<file path="src/rtl/mux_rr_arbiter.sv">
// mux_rr_arbiter
// Round-robin arbiter that owns the select input of a shared 4:1 mux.
// Four requesters raise req and hold it while they need the shared path;
// the arbiter issues a registered one-hot grant and the encoded owner index
// that drives the mux select.
//
// Optional feature macro: MUX_ARB_TIMEOUT_EN
//   defined   -> an owner holding the grant for MAX_HOLD cycles is preempted
//                when another requester is waiting (expired pulses once).
//   undefined -> no hold counter; a grant lasts until its owner releases it,
//                and expired is constant 0.
//
// Parameters:
//   MAX_HOLD  maximum consecutive grant cycles per ownership (2..255)
// Ports:
//   clk      in   rising-edge clock
//   rst_n    in   synchronous active-low reset
//   req      in   [3:0] request per requester
//   gnt      out  [3:0] registered one-hot grant, 0 when idle
//   sel      out  [1:0] registered owner index for the mux select
//   busy     out  registered OR of gnt
//   expired  out  registered one-cycle timeout-preemption pulse
module mux_rr_arbiter #(
  parameter int unsigned MAX_HOLD = 8
) (
  input  logic       clk,
  input  logic       rst_n,
  input  logic [3:0] req,
  output logic [3:0] gnt,
  output logic [1:0] sel,
  output logic       busy,
  output logic       expired
);

  // Reject out-of-range hold limits at elaboration.
  if ((MAX_HOLD < 2) || (MAX_HOLD > 255)) begin : g_bad_max_hold
    $error("mux_rr_arbiter: MAX_HOLD must be in 2..255");
  end

  typedef enum logic {
    IDLE  = 1'b0,
    GRANT = 1'b1
  } state_e;

  // Returns {found, index}: first set bit of r searched from p+1 upward
  // (mod 4), with p itself examined last.
  function automatic logic [2:0] rr_pick(input logic [3:0] r, input logic [1:0] p);
    logic [2:0] res;
    logic [1:0] idx;
    res = 3'b000;
    for (int k = 1; k <= 4; k++) begin
      idx = p + 2'(k);
      if (!res[2] && r[idx]) begin
        res = {1'b1, idx};
      end
    end
    return res;
  endfunction

  function automatic logic [3:0] onehot4(input logic [1:0] i);
    return 4'b0001 << i;
  endfunction

  state_e     state_q, state_d;
  logic [3:0] gnt_q, gnt_d;
  logic [1:0] sel_q, sel_d;
  logic [1:0] ptr_q, ptr_d;
  logic       busy_q, busy_d;
  logic       expired_q, expired_d;

  logic [2:0] pick_s;
  logic       take_s;
  logic       drop_s;
  logic [1:0] win_s;

`ifdef MUX_ARB_TIMEOUT_EN
  localparam int unsigned CW = $clog2(MAX_HOLD + 1);
  // The counter reads n-1 during the n-th grant cycle, so reaching this value
  // means the owner has just completed MAX_HOLD cycles.
  localparam logic [CW-1:0] HOLD_LAST = CW'(MAX_HOLD - 1);

  logic [CW-1:0] cnt_q, cnt_d;
  logic [2:0]    pick_mask_s;
  logic          clr_cnt_s;
  logic          inc_cnt_s;
`endif

  // Normal search starts after the pointer; in GRANT the pointer is the owner,
  // so this is also the release search starting at owner+1.
  assign pick_s = rr_pick(req, ptr_q);

`ifdef MUX_ARB_TIMEOUT_EN
  // Timeout search excludes the current owner.
  assign pick_mask_s = rr_pick(req & ~onehot4(ptr_q), ptr_q);
`endif

  // State and all registered outputs; reset overrides every transition.
  always_ff @(posedge clk) begin
    if (!rst_n) begin
      state_q   <= IDLE;
      gnt_q     <= 4'b0000;
      sel_q     <= 2'b00;
      ptr_q     <= 2'd3;
      busy_q    <= 1'b0;
      expired_q <= 1'b0;
`ifdef MUX_ARB_TIMEOUT_EN
      cnt_q     <= '0;
`endif
    end else begin
      state_q   <= state_d;
      gnt_q     <= gnt_d;
      sel_q     <= sel_d;
      ptr_q     <= ptr_d;
      busy_q    <= busy_d;
      expired_q <= expired_d;
`ifdef MUX_ARB_TIMEOUT_EN
      cnt_q     <= cnt_d;
`endif
    end
  end

  // Next-state: decide whether to hand the mux to a new winner, drop to idle,
  // or keep the current owner.
  always_comb begin
    take_s    = 1'b0;
    drop_s    = 1'b0;
    win_s     = 2'b00;
    expired_d = 1'b0;
    state_d   = state_q;
    gnt_d     = gnt_q;
    sel_d     = sel_q;
    ptr_d     = ptr_q;
    busy_d    = busy_q;
`ifdef MUX_ARB_TIMEOUT_EN
    clr_cnt_s = 1'b0;
    inc_cnt_s = 1'b0;
`endif

    case (state_q)
      IDLE: begin
        if (pick_s[2]) begin
          take_s = 1'b1;
          win_s  = pick_s[1:0];
        end else begin
          drop_s = 1'b0;
        end
      end
      GRANT: begin
        if (!req[ptr_q]) begin
          // Release: hand over on the same edge if anyone is waiting.
          if (pick_s[2]) begin
            take_s = 1'b1;
            win_s  = pick_s[1:0];
          end else begin
            drop_s = 1'b1;
          end
        end else begin
`ifdef MUX_ARB_TIMEOUT_EN
          if (cnt_q == HOLD_LAST) begin
            // Hold limit reached: preempt only if someone else is waiting,
            // otherwise restart the owner's hold window.
            clr_cnt_s = 1'b1;
            if (pick_mask_s[2]) begin
              take_s    = 1'b1;
              win_s     = pick_mask_s[1:0];
              expired_d = 1'b1;
            end else begin
              take_s = 1'b0;
            end
          end else begin
            inc_cnt_s = 1'b1;
          end
`else
          take_s = 1'b0;
`endif
        end
      end
      default: begin
        drop_s = 1'b1;
      end
    endcase

    if (take_s) begin
      state_d = GRANT;
      gnt_d   = onehot4(win_s);
      sel_d   = win_s;
      ptr_d   = win_s;
      busy_d  = 1'b1;
    end else if (drop_s) begin
      // sel and ptr keep the last owner while idle.
      state_d = IDLE;
      gnt_d   = 4'b0000;
      busy_d  = 1'b0;
    end else begin
      state_d = state_q;
    end

`ifdef MUX_ARB_TIMEOUT_EN
    if (take_s || clr_cnt_s) begin
      cnt_d = '0;
    end else if (inc_cnt_s && (cnt_q != {CW{1'b1}})) begin
      cnt_d = cnt_q + CW'(1);
    end else begin
      cnt_d = cnt_q;
    end
`endif
  end

  // Outputs come straight from registers.
  always_comb begin
    gnt     = gnt_q;
    sel     = sel_q;
    busy    = busy_q;
    expired = expired_q;
  end

endmodule

</file>
<file path="config.mk">
export PLATFORM = asap7
export DESIGN_NAME = mux_rr_arbiter
export DESIGN_NICKNAME = d
export VERILOG_FILES = /design/src/rtl/mux_rr_arbiter.sv
export SDC_FILE = /design/constraint.sdc
export NUM_CORES = 1
export LEC_CHECK = 0
export BUFFER_PORTS_ARGS = -buffer_cell BUFx4_ASAP7_75t_R
export CAP_MARGIN = 20
export CORE_UTILIZATION = 45
export CORNER = BC
export CTS_CLUSTER_DIAMETER = 8
export DETAILED_ROUTE_END_ITERATION = 10
export GPL_ROUTABILITY_DRIVEN = 0
export GPL_TIMING_DRIVEN = 0
export PLACE_DENSITY_LB_ADDON = 0.15
export SLEW_MARGIN = 10
export SYNTH_ARGS = -nofsm -noshare
export SYNTH_HDL_FRONTEND = slang
export SYNTH_SLANG_ARGS = --single-unit
export TNS_END_PERCENT = 10
</file>
<file path="constraint.sdc">
# times in ps, capacitances in fF
create_clock -name clk -period 240 [get_ports clk]
set_clock_uncertainty 20 [all_clocks]
set_input_delay 0 -clock clk [delete_from_list [all_inputs] [get_ports clk]]
set_output_delay 0 -clock clk [all_outputs]
set_load 5 [all_outputs]
</file>
==> flow_summary.toml, run 1 <==
[worst_setup_path]
path_buf_inv = 1
path_delay_family = "compound AO/OA/AOI/OAI gates"
slowest_stage = "DFFHQNx1"
reg2reg_slack_ps = 23
cp_data_required_time_ps = 246
r2r-start = "ptr_q[1]"
cp-start-kind = "flop"
worstPathCellList = "INVx2 > AO221x1 > AO32x1 > OA211x2 > OR2x2 > AO21x1"
endpoint_kind = "flop"
rr_endpoint = "ptr_q[0]"
crit_fanout = 7
reg2regPathDepth = 6
max_stage_delay_ps = 56
critical_path_class = "flop to flop"
critPathArrivalTime_ps = 222

[final_layout]
final_cells = 127
syn2layout_area_growth_pct = 30.49
diodes = 0
fin_nets = 102
n_fill_cell = 117
final_cell_mix = "INVx1, BUFx4, BUFx2"
final_layout_size_suffix_gt1_frac = 0.4842
layout_commonest_cell = "INVx1"

[worst_hold_path]
hold_depth = 6
hp-class = "input pin to flop"
hold_start = "req[1]"
min_to = "gnt[2]"

[floorplanning]
coreArea_um2 = 18.90
io-pin-count = 14
fp-row-count = 16
die_area_um2 = 41.54
die_w_um = 6.445
initial_core_util = 0.4707
die_height_um = 6.445

[logic_synthesis]
synth_largest_area_cell = "DFFHQNx1"
synthesis.nets = 81
avgSynthCellArea_um2 = 0.1186
synth_xor_area_frac = 0
synthSimpleGateAreaFrac = 0.2426
synthFlopType = "DFFHQNx1"
synth_compound_gate_area_share = 0.3508
syn_area_um2 = 8.894
synth.distinct_cells = 25
ys_warn_count = 1
synth.top_cell.area_share = 0.2951
synth_comb_area_leader = "compound AO/OA/AOI/OAI gates"
synth_seq_cells = 9
synth_adder_area_share = 0
synth_area_leaders = "DFFHQNx1, OA21x2, INVx1"
async_reset_ff_frac = 0
yosysSeqAreaShare = 0.2951
syn_inst = 75

[power_and_ir_drop]
clock_power_share = 0.109
power_per_cell_area_nw_per_um2 = 33060
p_leak_nw = 6.842
switchingPower_mw = 0.1522
power_frac_seq = 0.290
power.internal_mw = 0.2314
p_comb_frac = 0.601
ir_drop_uv = 7833
p_sw_frac = 0.3967

[timing]
fmax_mhz = 4617
finalHoldViolCount = 0
maxSlewHeadroom = 0.8488
period_needed_ps = 216.6
tightest_slew_ps = 48.37
setup_viol = 0
finalCritPeriodShare = 0.9024
slew_violations = 0
rsz0062_at_grt = "no"
tns_ps = 0

[clock_tree]
cts-root-buf = "BUFx2"
clk_path_buf_depth = 2
clk_pin_slew_worst_paths_ps = 13
clock_latency_ps = 28
ctsHoldBuffers = 5
tritoncts = "built"
post_cts_resized = 0
postCtsSetupBuffers = 0
cts_num_sinks = 9
numCtsBuffers = 3
h-tree-depth = 1

[routing]
dr_wl_m3_um = 76
wirelength_um = 152
drt-m2-wl_um = 56
ant_nets = 0
routedWlPerCell_um = 1.197
dr.first_iter.drc_count = 21
dr_total_vias = 696
routed_via_density = 5.480
drcViolationCount = 0
m4WireLength_um = 11
first_pass_iters = 2

[global_route]
grt_usage = 0.04871
grt_max_degree = 11
gr-total-overflow = 0
grt_first_pass_wirelength_um = 259
grt_pass1_vias = 624

[place]
place_inst = 118
hpwlAfterDp_um = 122.3
io_buffers = 11

[flow_run]
drv_cap = 0

[status]
outcome = "completed"
-- flip-flops by register name (all words and copies together) (netlist names) --
register / cells
gnt: 4
ptr_q: 2
sel: 2
busy: 1
-- per-layer routing --
layer  GRT usage  vias to the layer above  share of wire
M2       0.09075                      363           0.37
M6             0                        0              0
M4       0.01717                        7          0.072
M7             0                        -              0
M3       0.09801                       27           0.50
M1             -                      299              -
M5       0.03313                        0          0.046
-- cell usage after synthesis, drive strengths merged, types with 2 or more instances --
cell type,count
AOI21,3
AND2,5
AO211,2
DFFHQN,9
OA21,6
AO32,4
AO221,2
OA211,2
NOR2,3
OR2,5
AO21,5
OR3,4
OAI21,2
BUF,3
NAND2,2
INV,13
-- cell families (layout without fill, tap and decap cells) --
| family | Yosys count | after routing |
|---|---|---|
| compound gates | 26 | 26 |
| simple gates | 23 | 23 |
| buf+inv | 16 | 36 |
| flops | 9 | 9 |
| other cells | 1 | 1 |
-- stage by stage --
step / hold WS [ps] / power, mW / utilization / worst slack [ps] / instance area (um2)
after floorplan: -19.77 / 0.2953 / - / 29.44 / 8.894
after global placement: 2.719 / 0.3417 / 0.5795 / 18.71 / 10.95
after detailed placement: 2.936 / 0.3434 / 0.5795 / 19.60 / 10.95
after CTS: 3.643 / 0.3865 / 0.6142 / 22.96 / 11.61
after global routing: 4.583 / 0.3980 / 0.6142 / 17.52 / 11.61
final: 3.766 / 0.3837 / 0.6142 / 23.41 / 11.61
-- power by group through the flow --
stage | Combinational (mW) | Clock [mW] | Sequential, mW
2_1_floorplan | 0.184 | 0 | 0.112
3_3_place_gp | 0.228 | 0 | 0.113
3_5_place_dp | 0.230 | 0 | 0.113
4_1_cts | 0.233 | 0.0421 | 0.112
5_1_grt | 0.240 | 0.0445 | 0.113
6_report | 0.231 | 0.0416 | 0.111
-- area by class of cell --
| cell class | instances | area (um2) | area share |
|---|---|---|---|
| Tie cell | 1 | 0.04374 | 0.003769 |
| Sequential cell | 9 | 2.624 | 0.2261 |
| Inverter | 13 | 0.5832 | 0.05025 |
| Multi-Input combinational cell | 49 | 5.278 | 0.4548 |
| Clock buffer | 4 | 0.2916 | 0.02513 |
| Tap cell | 32 | 0.9331 | 0.08040 |
| Timing Repair Buffer | 16 | 1.487 | 0.1281 |
| Buffer | 3 | 0.3645 | 0.03141 |
-- worst min-delay path, delay by kind of cell --
| kind | cells | cell delay (ps) |
|---|---|---|
| AOI/OAI and AO/OA | 4 | 37 |
| and+or+nand+nor | 1 | 15 |
| buffers and inverters | 1 | 11 |
-- worst max-delay path by stage --
stage / start / end / slack, ps / depth (start not counted)
floorplan: ptr_q[0] / gnt[0] / 29 / 7
global placement: ptr_q[1] / gnt[0] / 19 / 6
detailed placement: ptr_q[1] / gnt[0] / 20 / 6
CTS: ptr_q[1] / gnt[1] / 23 / 6
global route: ptr_q[1] / gnt[1] / 18 / 6
finish: ptr_q[1] / ptr_q[0] / 23 / 6
No activity file was read; power rests on OpenSTA's default activity.
==> run 2, diff against run 1 <==
--- a/config.mk
+++ b/config.mk
@@ -14,7 +14,6 @@
 export GPL_ROUTABILITY_DRIVEN = 0
 export GPL_TIMING_DRIVEN = 0
 export PLACE_DENSITY_LB_ADDON = 0.15
-export SLEW_MARGIN = 10
 export SYNTH_ARGS = -nofsm -noshare
 export SYNTH_HDL_FRONTEND = slang
 export SYNTH_SLANG_ARGS = --single-unit
==> constraint.sdc (replaced) <==
# times in ps, capacitances in fF
create_clock -name clk -period 240 [get_ports clk]
set_clock_uncertainty 20 [all_clocks]
set_input_delay 12 -clock clk [delete_from_list [all_inputs] [get_ports clk]]
set_output_delay 12 -clock clk [all_outputs]
set_load 5 [all_outputs]
==> flow_summary.toml, run 2 (synthesized netlist as in run 1, its figures left out) <==
[status]
outcome = "completed"

[final_layout]
largest_reg_flops = 4
diodes = 0
syn2layout_area_growth_pct = 28.85
seqCellArea_um2 = 2.624
final_core_util = 0.6065
n_fill_cell = 115
multi_input_area_um2 = 5.278
layout_commonest_cell = "INVx1"
final_cell_mix = "INVx1, BUFx4, DFFHQNx1"
fin_area_um2 = 11.46
final_cells = 125
final_layout_size_suffix_gt1_frac = 0.4731
fin_nets = 100

[global_route]
grt_usage = 0.04854
grt_first_pass_wirelength_um = 258
grt_pass1_vias = 623
grt_max_degree = 11
gr-total-overflow = 0

[floorplanning]
die_area_um2 = 41.54
die_height_um = 6.445
coreArea_um2 = 18.90
fp-row-count = 16
initial_core_util = 0.4707
die_w_um = 6.445
io-pin-count = 14

[power_and_ir_drop]
power.internal_mw = 0.2305
p_comb_frac = 0.600
ir_drop_uv = 7828
p_sw_frac = 0.3974
power_frac_seq = 0.291
power_per_cell_area_nw_per_um2 = 33380
power_mw = 0.3825
p_leak_nw = 6.756
clock_power_share = 0.109
switchingPower_mw = 0.1520

[clock_tree]
clk_pin_slew_worst_paths_ps = 13
post_cts_resized = 0
clk_path_buf_depth = 2
cts-root-buf = "BUFx2"
cts_num_sinks = 9
tritoncts = "built"
postCtsSetupBuffers = 0
numCtsBuffers = 3
h-tree-depth = 1
clock_latency_ps = 28

[routing]
routedWlPerCell_um = 1.208
drt-m2-wl_um = 58
dr_wl_m3_um = 74
dr_total_vias = 684
dr.first_iter.drc_count = 25
drcViolationCount = 0
routed_via_density = 5.472
m4WireLength_um = 11
ant_nets = 0
first_pass_iters = 2
wirelength_um = 151

[timing]
tightest_slew_ps = 49.09
rsz0062_at_grt = "no"
period_needed_ps = 216.9
tns_ps = 0
holdWs_ps = 9.456
slew_violations = 0
finalCritPeriodShare = 0.9039
setup_viol = 0
layout_setup_ws_ps = 23.06
fmax_mhz = 4610
finalHoldViolCount = 0
maxSlewHeadroom = 0.8466

[place]
io_buffers = 11
place_inst = 118
dpl_worst_slack_ps = 19.60
hpwlAfterDp_um = 122.3
dpl_cell_area_um2 = 10.95

[worst_setup_path]
cp-start-kind = "flop"
critPathArrivalTime_ps = 223
reg2reg_slack_ps = 23
critical_path_class = "flop to flop"
r2r-start = "ptr_q[1]"
endpoint_kind = "flop"
reg2regPathDepth = 6
cp_data_required_time_ps = 246
rr_endpoint = "ptr_q[0]"
crit_fanout = 7

[worst_hold_path]
hold_depth = 5
hp-class = "input pin to flop"
min_to = "gnt[2]"
hold_start = "req[0]"

[flow_run]
drv_cap = 0
-- run 2: area by class of cell --
cell class / instances / area share
Multi-Input combinational cell: 49 / 0.4606
Sequential cell: 9 / 0.2290
Timing Repair Buffer: 14 / 0.1170
Tap cell: 32 / 0.08142
Inverter: 13 / 0.05089
Buffer: 3 / 0.03181
Clock buffer: 4 / 0.02545
Tie cell: 1 / 0.003817
-- run 2: power groups by stage --
stage | Clock (mW) | Combinational [mW] | Sequential [mW]
global route | 0.0445 | 0.239 | 0.113
floorplan | 0 | 0.184 | 0.112
detailed placement | 0 | 0.230 | 0.113
CTS | 0.0421 | 0.231 | 0.112
finish | 0.0416 | 0.229 | 0.111
global placement | 0 | 0.228 | 0.113
-- run 2: what timing repair did --
item	CTS	global route
hold buffers	3	0
hold endpoints to repair	6	0
endpoints found under the setup margin	0	0
-- run 2: how the worst max path moves through the flow --
| stage | to | depth (start not counted) | from | slack, ps |
|---|---|---|---|---|
| 5_1_grt | gnt[1] | 6 | ptr_q[1] | 17 |
| 2_1_floorplan | gnt[0] | 7 | ptr_q[0] | 29 |
| 3_3_place_gp | gnt[0] | 6 | ptr_q[1] | 19 |
| 3_5_place_dp | gnt[0] | 6 | ptr_q[1] | 20 |
| 6_report | ptr_q[0] | 6 | ptr_q[1] | 23 |
| 4_1_cts | gnt[1] | 6 | ptr_q[1] | 23 |
-- run 2: metal layers --
layer	GRT usage	up-vias	part of all wire
M1	-	295	-
M2	0.09164	353	0.38
M3	0.09648	29	0.49
M4	0.01717	7	0.073
M5	0.03313	0	0.046
M6	0	0	0
M7	0	-	0
-- run 2: worst max-delay path, stage by stage (launching register included) --
cell	delay, ps
DFFHQNx1	56
INVx2	17
AO221x1	24
AO32x1	26
OA211x2	33
OR2x2	20
AO21x1	16
